## config.mk

```make
export PLATFORM = ihp-sg13g2
export DESIGN_NAME = mem_access_stage
export DESIGN_NICKNAME = d
export VERILOG_FILES = /design/src/rtl/mem_access_stage.sv
export SDC_FILE = /design/constraint.sdc
export NUM_CORES = 1
export LEC_CHECK = 0
export ABC_AREA = 1
export BUFFER_PORTS_ARGS = -buffer_cell sg13g2_buf_2
export CORE_ASPECT_RATIO = 0.75
export CORE_MARGIN = 35
export CORE_UTILIZATION = 52
export CTS_BUF_LIST = sg13g2_buf_4
export DETAILED_ROUTE_END_ITERATION = 10
export GPL_ROUTABILITY_DRIVEN = 0
export PLACE_DENSITY = 0.93
export SLEW_MARGIN = 30
export SYNTH_ARGS = -nofsm -noshare
export SYNTH_HDL_FRONTEND = slang
export SYNTH_SLANG_ARGS = --single-unit
```

## constraint.sdc

```tcl
create_clock -name clk -period 1.25 [get_ports clk]
set_clock_uncertainty 0.15 [all_clocks]
set_input_delay 0.1875 -clock clk [delete_from_list [all_inputs] [get_ports clk]]
set_output_delay 0.1875 -clock clk [all_outputs]
set_load 0.05 [all_outputs]
```

## src/rtl/mem_access_stage.sv

```systemverilog
// mem_access_stage
//   MEM stage of the 16-bit pipeline. It sits directly after the registered
//   ALU and takes the ALU result in one of two ways: as a word address for a
//   load/store, or as a value passed straight through to WB. Each memory
//   instruction runs one data-memory transaction over a req/ack handshake.
//   While that transaction is pending, the stage holds off EX.
//
// Ports
//   clk, rst_n        rising-edge clock, asynchronous active-low reset
//   ex_valid/ready    EX handshake (ready is combinational, high only in IDLE)
//   ex_alu_res        address for loads/stores, result for pass-through ops
//   ex_st_data        store data
//   ex_mem_rd/wr      load / store select (both set is illegal)
//   ex_rd, ex_reg_wr  destination register and its write enable
//   dmem_*            registered memory request side; ack is a 1-cycle pulse
//   wb_*              1-cycle result pulse to WB; data/rd hold between pulses
//   err_clr, bus_err  sticky error (timeout or illegal op) and its clear
module mem_access_stage #(
  parameter int DATA_W  = 16,
  parameter int REG_AW  = 3,
  parameter int TIMEOUT = 15
) (
  input  logic              clk,
  input  logic              rst_n,
  input  logic              ex_valid,
  output logic              ex_ready,
  input  logic [DATA_W-1:0] ex_alu_res,
  input  logic [DATA_W-1:0] ex_st_data,
  input  logic              ex_mem_rd,
  input  logic              ex_mem_wr,
  input  logic [REG_AW-1:0] ex_rd,
  input  logic              ex_reg_wr,
  output logic              dmem_req,
  output logic              dmem_we,
  output logic [DATA_W-1:0] dmem_addr,
  output logic [DATA_W-1:0] dmem_wdata,
  input  logic [DATA_W-1:0] dmem_rdata,
  input  logic              dmem_ack,
  output logic              wb_valid,
  output logic [DATA_W-1:0] wb_data,
  output logic [REG_AW-1:0] wb_rd,
  output logic              wb_reg_wr,
  input  logic              err_clr,
  output logic              bus_err
);

  typedef enum logic {
    IDLE   = 1'b0,
    ACCESS = 1'b1
  } state_t;

  // The last wait cycle: if ack is still missing when the counter sits here,
  // the coming edge takes it to TIMEOUT and aborts the access.
  localparam logic [7:0] TIMEOUT_LAST = 8'(TIMEOUT - 1);

  state_t              state_q, state_d;
  logic [7:0]          cnt_q, cnt_d;
  logic                req_q, req_d;
  logic                we_q, we_d;
  logic [DATA_W-1:0]   addr_q, addr_d;
  logic [DATA_W-1:0]   wdata_q, wdata_d;
  logic [REG_AW-1:0]   accRd_q, accRd_d;
  logic                accRegWr_q, accRegWr_d;
  logic                wbValid_q, wbValid_d;
  logic [DATA_W-1:0]   wbData_q, wbData_d;
  logic [REG_AW-1:0]   wbRd_q, wbRd_d;
  logic                wbRegWr_q, wbRegWr_d;
  logic                busErr_q, busErr_d;
  logic                accept;

  assign ex_ready = (state_q == IDLE);
  assign accept   = ex_valid && ex_ready;

  // Next-state logic. Every branch that raises bus_err comes after the
  // err_clr default, so a new error wins over a clear in the same cycle.
  // The memory-side registers keep their values for the whole access.
  // This keeps dmem_* stable until ack without needing extra enables.
  always_comb begin
    state_d    = state_q;
    cnt_d      = cnt_q;
    req_d      = req_q;
    we_d       = we_q;
    addr_d     = addr_q;
    wdata_d    = wdata_q;
    accRd_d    = accRd_q;
    accRegWr_d = accRegWr_q;
    wbValid_d  = 1'b0;
    wbData_d   = wbData_q;
    wbRd_d     = wbRd_q;
    wbRegWr_d  = wbRegWr_q;
    busErr_d   = busErr_q && !err_clr;

    unique case (state_q)
      IDLE: begin
        if (accept) begin
          if (ex_mem_rd && ex_mem_wr) begin
            busErr_d  = 1'b1;
            wbValid_d = 1'b1;
            wbData_d  = ex_alu_res;
            wbRd_d    = ex_rd;
            wbRegWr_d = 1'b0;
          end else if (ex_mem_rd || ex_mem_wr) begin
            state_d    = ACCESS;
            cnt_d      = 8'd0;
            req_d      = 1'b1;
            we_d       = ex_mem_wr;
            addr_d     = ex_alu_res;
            wdata_d    = ex_st_data;
            accRd_d    = ex_rd;
            accRegWr_d = ex_reg_wr;
          end else begin
            wbValid_d = 1'b1;
            wbData_d  = ex_alu_res;
            wbRd_d    = ex_rd;
            wbRegWr_d = ex_reg_wr;
          end
        end
      end

      ACCESS: begin
        if (dmem_ack) begin
          state_d   = IDLE;
          req_d     = 1'b0;
          wbValid_d = 1'b1;
          wbRd_d    = accRd_q;
          if (we_q) begin
            wbData_d  = addr_q;
            wbRegWr_d = 1'b0;
          end else begin
            wbData_d  = dmem_rdata;
            wbRegWr_d = accRegWr_q;
          end
        end else begin
          cnt_d = cnt_q + 8'd1;
          if (cnt_q == TIMEOUT_LAST) begin
            state_d   = IDLE;
            req_d     = 1'b0;
            busErr_d  = 1'b1;
            wbValid_d = 1'b1;
            wbData_d  = addr_q;
            wbRd_d    = accRd_q;
            wbRegWr_d = 1'b0;
          end
        end
      end

      default: state_d = IDLE;
    endcase
  end

  // State and output registers. An asynchronous reset drops any in-flight
  // request at once and never produces a WB pulse.
  always_ff @(posedge clk or negedge rst_n) begin
    if (!rst_n) begin
      state_q    <= IDLE;
      cnt_q      <= 8'd0;
      req_q      <= 1'b0;
      we_q       <= 1'b0;
      addr_q     <= '0;
      wdata_q    <= '0;
      accRd_q    <= '0;
      accRegWr_q <= 1'b0;
      wbValid_q  <= 1'b0;
      wbData_q   <= '0;
      wbRd_q     <= '0;
      wbRegWr_q  <= 1'b0;
      busErr_q   <= 1'b0;
    end else begin
      state_q    <= state_d;
      cnt_q      <= cnt_d;
      req_q      <= req_d;
      we_q       <= we_d;
      addr_q     <= addr_d;
      wdata_q    <= wdata_d;
      accRd_q    <= accRd_d;
      accRegWr_q <= accRegWr_d;
      wbValid_q  <= wbValid_d;
      wbData_q   <= wbData_d;
      wbRd_q     <= wbRd_d;
      wbRegWr_q  <= wbRegWr_d;
      busErr_q   <= busErr_d;
    end
  end

  assign dmem_req   = req_q;
  assign dmem_we    = we_q;
  assign dmem_addr  = addr_q;
  assign dmem_wdata = wdata_q;
  assign wb_valid   = wbValid_q;
  assign wb_data    = wbData_q;
  assign wb_rd      = wbRd_q;
  assign wb_reg_wr  = wbRegWr_q;
  assign bus_err    = busErr_q;

endmodule

```

======== Word-level counts from Yosys, hierarchy flattened ========
Index checks and enable logic that the tools add are counted.
operators by class
  $add $sub $neg .......................... 1
  equality and inequality tests ........... 7
  multiplexer cells ....................... 47
  bitwise operators ....................... 2
  reduce and logical (&&, ||, !) cells .... 9
operator list
  kind                 count
  $mux 16              6
  $mux 8               4
  $pmux 16 s2          1
  $mux 1               24
  $pmux 8 s2           1
  $mux 3               5
  $reduce_and 4->1     3
  $pmux 1 s2           5
  $add 8x1->8 const B  1
  $eq 8x4->1 const B   1
  $pmux 3 s2           1
  $ne 2x1->1 const B   2
  $ne 2x2->1 const B   2
  $logic_and 1x1->1    3
  $ne 3x2->1 const B   1
  $ne 3x3->1 const B   1
  $reduce_and 3->1     1
  $not 1->1            2
  $logic_not 1->1      1
  $logic_or 1x1->1     1
word-level totals
  register bits ........................... 69
  input bits .............................. 59
  output and inout bits ................... 57

======== Depth between registers and ports, before layout ========
  depth after elaboration ................. 5
  depth in mapped cells ................... 8
  depth with buffers taken out ............ 7

======== Worst setup path before layout ========
Ideal clock, no wire load.
  kind .................................... register -> register
  from .................................... register we_q, in the netlist dmem_we
  to ...................................... register wbData_q[10], in the netlist wb_data[10]
  arrival time ............................ 0.900 ns
  data required time ...................... 0.978 ns
  setup slack ............................. 0.078 ns
  cell stages (with the launch flop) ...... 7
  period minus slack after synthesis ...... 1.172 ns
  cell sequence ........................... dfrbpq_1 -> nand2b_1 -> buf_2 -> buf_1 -> a21oi_1 -> a22oi_1 -> o21ai_1
between the ends
  longest elaborated chain between the ends .. 3
ends and longest elaborated chain
  item                      RTL line  source
  start: declaration        59        logic we_q, we_d;
  start signal: assignment  172       we_q <= we_d;
  $mux 16                   126       if (we_q) begin
  $mux 16                   121       if (dmem_ack) begin
  $pmux 16 s2               93        unique case (state_q)
  end signal: assignment    178       wbData_q <= wbData_d;
  end: declaration          65        logic [DATA_W-1:0] wbData_q, wbData_d;
Every way passes these cells.
A chain may end at the register's enable or synchronous reset.

======== Worst setup path after layout ========
  from .................................... register state_q
  to ...................................... register cnt_q[7]
between the ends
  longest elaborated chain between the ends .. 4
ends and longest elaborated chain
  item                        RTL line  source
  start: declaration          56        state_t state_q, state_d;
  start signal: assignment    169       state_q <= state_d;
  $not 1->1 (no line)         -
  $logic_and 1x1->1           72        assign accept = ex_valid && ex_ready;
  $ne 2x1->1 (no line)        -
  $reduce_and 4->1 (no line)  -
  end signal: assignment      170       cnt_q <= cnt_d;
  end: declaration            57        logic [7:0] cnt_q, cnt_d;
Several ways; a longest one is shown, not always the timed one.

==> metrics.md <==
| Metric | Value |
|---|---|
| Status | complete, but fails checks |
| Violations in the final reports | fanout limit |
| CP Class | reg -> reg |
| Input/output buffers | approximately 120 |
| Die height | 161 um |
| Tap Cells | 0 |
| Sequential power share | 53.8% |
| Hpwl dp | between 10 and 15 mm |
| CP Capture Point | cnt_q[7]$_DFFE_PN0P_ |
| Total Wirelength | roughly 16 mm |
| Synth area leader | dfrbpq_1 |
| PD cells | 956 nW/um^2 |
| Area Overhead vs Synth | 39.8% |
| Filler cells | 413 |
| Share of cells above drive strength 1 | 31.5% |
| Actual slew at the worst max-slew pin | 0.246 ns |
| Die area | 30600 um^2 |
| Sink Count | 69 |
| Worst setup path start | state_q$_DFF_PN0_ |
| Max Fclk | 836 MHz |
| Initial core utilization | 54.3% |
| Via count of the first global-routing pass | around 3000 |
| Syn Nets | 358 |
| Max stage delay cell, worst path | dfrbpq_2 |
| Synth top cells by count | 69 x dfrbpq_1, 37 x nand2_1, 36 x mux2_1, 28 x inv_1, 27 x o21ai_1 |
| CTS tree | done |
| Initial drt markers | 182 |
| Clock power frac | 13.8% |
| Dominant synthesized flop cell | dfrbpq_1 |
| Core box area | 10500 um^2 |
| DRC | 0 |
| Netlist cell types | 21 |
| Slew headroom | 90.2% |
| Cells after Synth | about 300 |
| Die X | 191 um |
| Syn Area/Cell | 19.0 um^2 |
| Internal cell power | 5.19 mW |
| Reg clk slew, reported paths | 0.04 ns |
| Total power | 7.60 mW |
| Worst hold slack | 0.0225 ns |
| CP max stage delay | 0.24 ns |
| Max cap viols | 0 |
| Worst reg2reg startpoint | state_q$_DFF_PN0_ |
| Vias | 2961 |
| Drt via density | slightly below 6 |
| Worst setup EP type | flop |
| Synth Register Bits | 69 |
| CP Data Arrival Time | roughly 1.2 ns |
| Mapped Area | 5690 um^2 |
| Post-route ant nets | 0 |
| Required time of the critical path | ~1.3 ns |
| Gate power share | 32.3% |
| Fin crit share | 95.7% |
| Cell with the most instances after synthesis | dfrbpq_1 |
| # diodes | 0 |
| Final Max Slew Viols | 0 |
| Worst skew pair latency | ~0.29 ns |
| Worst IR Drop VDD | 12900 uV |
| R2R Path End | cnt_q[7]$_DFFE_PN0P_ |
| Startpoint Class | flop |
| H-tree levels | 4 |
| Yosys top cell area share | 59.4% |
| Endpoints failing setup | 0 |
| Synth Warn # | 1 |
| Io pins | between 100 and 150 |
| # nets final | 561 |
| Total CTS buffers | 17 |
| Worst path cell trace | inv_4, nor2_1, buf_1, inv_1, nand2_2, nand3_1, nand2b_1, nor2b_1 |
| Initial antenna violation count | 0 |
| All-Layer GR Usage | under 10% |
| R2R setup slack | 0.05 ns |
| Leakage | 230 nW |
| Pin count of the biggest net entering global routing | 17 |
| Max Fanout on Critical Path | 8 |
| Final Hold Violating Endpoints | 0 |
| Max-fanout violation count | 1 |
| Net Switching | ~2.4 mW |
| Total grt overflow | 0 |
| Reg2Reg Depth | 8 |
| Root Buffer | buf_4 |
| DR WL/cell | between 30 and 40 um |
| Min Tclk post-route | 1.20 ns |
| Hold Crit Class | in -> reg |
| Post-synthesis sequential area ratio | around three fifths |
| First drt pass iteration count | 4 |
| First-pass GRT wire length | 22.1 mm |
| Main area contributors after synthesis | dfrbpq_1 59%, mux2_1 11%, nand2_1 4.7%, o21ai_1 4.3%, a21oi_1 3.8% |
| CTS Buffer Depth | 2 |
| Switching Fraction | 31.7% |
| Std-Cell Rows | 23 |
sequential cells by signal, summed over array words and instances, names as in the netlist:
name / count
dmem_we: 1
dmem_req: 1
bus_err: 1
dmem_wdata: 16
wb_valid: 1
wb_data: 16
accRd_q: 3
dmem_addr: 16
wb_reg_wr: 1
accRegWr_q: 1
wb_rd: 3
state_q: 1
cnt_q: 8
cell type report:
class / count / area (um^2) / share of cell area [%]
Clock buffer: 17 / 247 / 3.10
Sequential cell: 69 / 3380 / 42.5
Timing Repair Buffer: 200 / 2120 / 26.7
Clock inverter: 11 / 59.9 / 0.753
Multi-Input combinational cell: 183 / 1960 / 24.7
Inverter: 31 / 178 / 2.24
critical path, delay by kind of cell (launching register included):
| kind | cells | cell delay (ns) |
|---|---|---|
| buffers and inverters | 3 | 0.23 |
| DFF | 1 | 0.24 |
| and+or+nand+nor | 5 | 0.45 |
logic make-up (layout without fill, tap and decap cells):
family	after synthesis	count (layout)	synth area share, %
multiplexers	36	36	11.5
buffers and inverters	47	259	6.16
AO/OA/AOI/OAI	68	68	11.4
AND/OR/NAND/NOR	78	78	11.3
flip-flops	69	69	59.4
XOR/XNOR	1	1	0.255
cells in the final DEF (no fill, tap or decap), types with 2 or more instances in the layout:
cell | Yosys | layout
a21oi_1 | 24 | 24
a22oi_1 | 17 | 17
buf_1 | 4 | 27
buf_2 | 5 | 126
buf_4 | 7 | 23
buf_8 | 0 | 4
dfrbpq_1 | 69 | 68
dlygate4sd3_1 | 0 | 37
inv_1 | 28 | 39
inv_2 | 3 | 2
mux2_1 | 36 | 36
nand2_1 | 37 | 36
nand2_2 | 3 | 4
nand2b_1 | 21 | 21
nand3_1 | 5 | 5
nor2_1 | 5 | 5
nor3_1 | 3 | 3
o21ai_1 | 27 | 27
worst min-delay path by stage:
stage,slack [ns],end,cells after the start,from
after floorplan,0.12,cnt_q[1]$_DFFE_PN0P_,2,cnt_q[1]$_DFFE_PN0P_
after global placement,0.13,wb_data[3]$_DFFE_PN0P_,2,wb_data[3]$_DFFE_PN0P_
after detailed placement,0.13,wb_data[0]$_DFFE_PN0P_,2,wb_data[0]$_DFFE_PN0P_
after CTS,0.02,bus_err$_DFF_PN0_,4,err_clr
after global routing,0.01,bus_err$_DFF_PN0_,4,err_clr
final,0.02,bus_err$_DFF_PN0_,4,err_clr
layer usage:
layer / GRT usage (%) / routed length, um / part of all wire [%] / vias to the layer above
Metal1: - / - / - / 1482
Metal2: 15.7 / 8200 / 52 / 1378
Metal3: 10.7 / 6890 / 44 / 101
Metal4: 0.253 / 556 / 3.6 / 0
Metal5: 0 / 0 / 0 / -
power by group through the flow:
stage | registers [mW] | clock network (mW) | logic, mW
floorplan | 4.98 | 0 | 0.640
global placement | 4.10 | 0 | 2.33
detailed placement | 4.12 | 0 | 2.39
CTS | 4.09 | 1.06 | 2.46
global route | 4.14 | 1.13 | 2.61
finish | 4.09 | 1.05 | 2.46
per-stage QoR:
stage          util (%)  cell area, um^2  setup TNS, ns  std cells  setup slack (ns)
2_1_floorplan         -             5690              0        299            0.0781
3_3_place_gp       66.9             7010              0        445            0.0537
3_5_place_dp       66.9             7010        -0.0248        445           -0.0148
4_1_cts            75.7             7930              0        509            0.0291
5_1_grt            75.9             7950         -0.169        511           -0.0292
6_report           75.9             7950              0        511            0.0535
timing repair:
item | in CTS | in global routing
gates resized for setup | 4 | 4
setup endpoints to repair | 1 | 18
hold endpoints to repair | 50 | 0
hold buffers | 37 | 0
pin swaps | 0 | 1
setup buffers | 0 | 2
(Power assumes the default switching activity.)
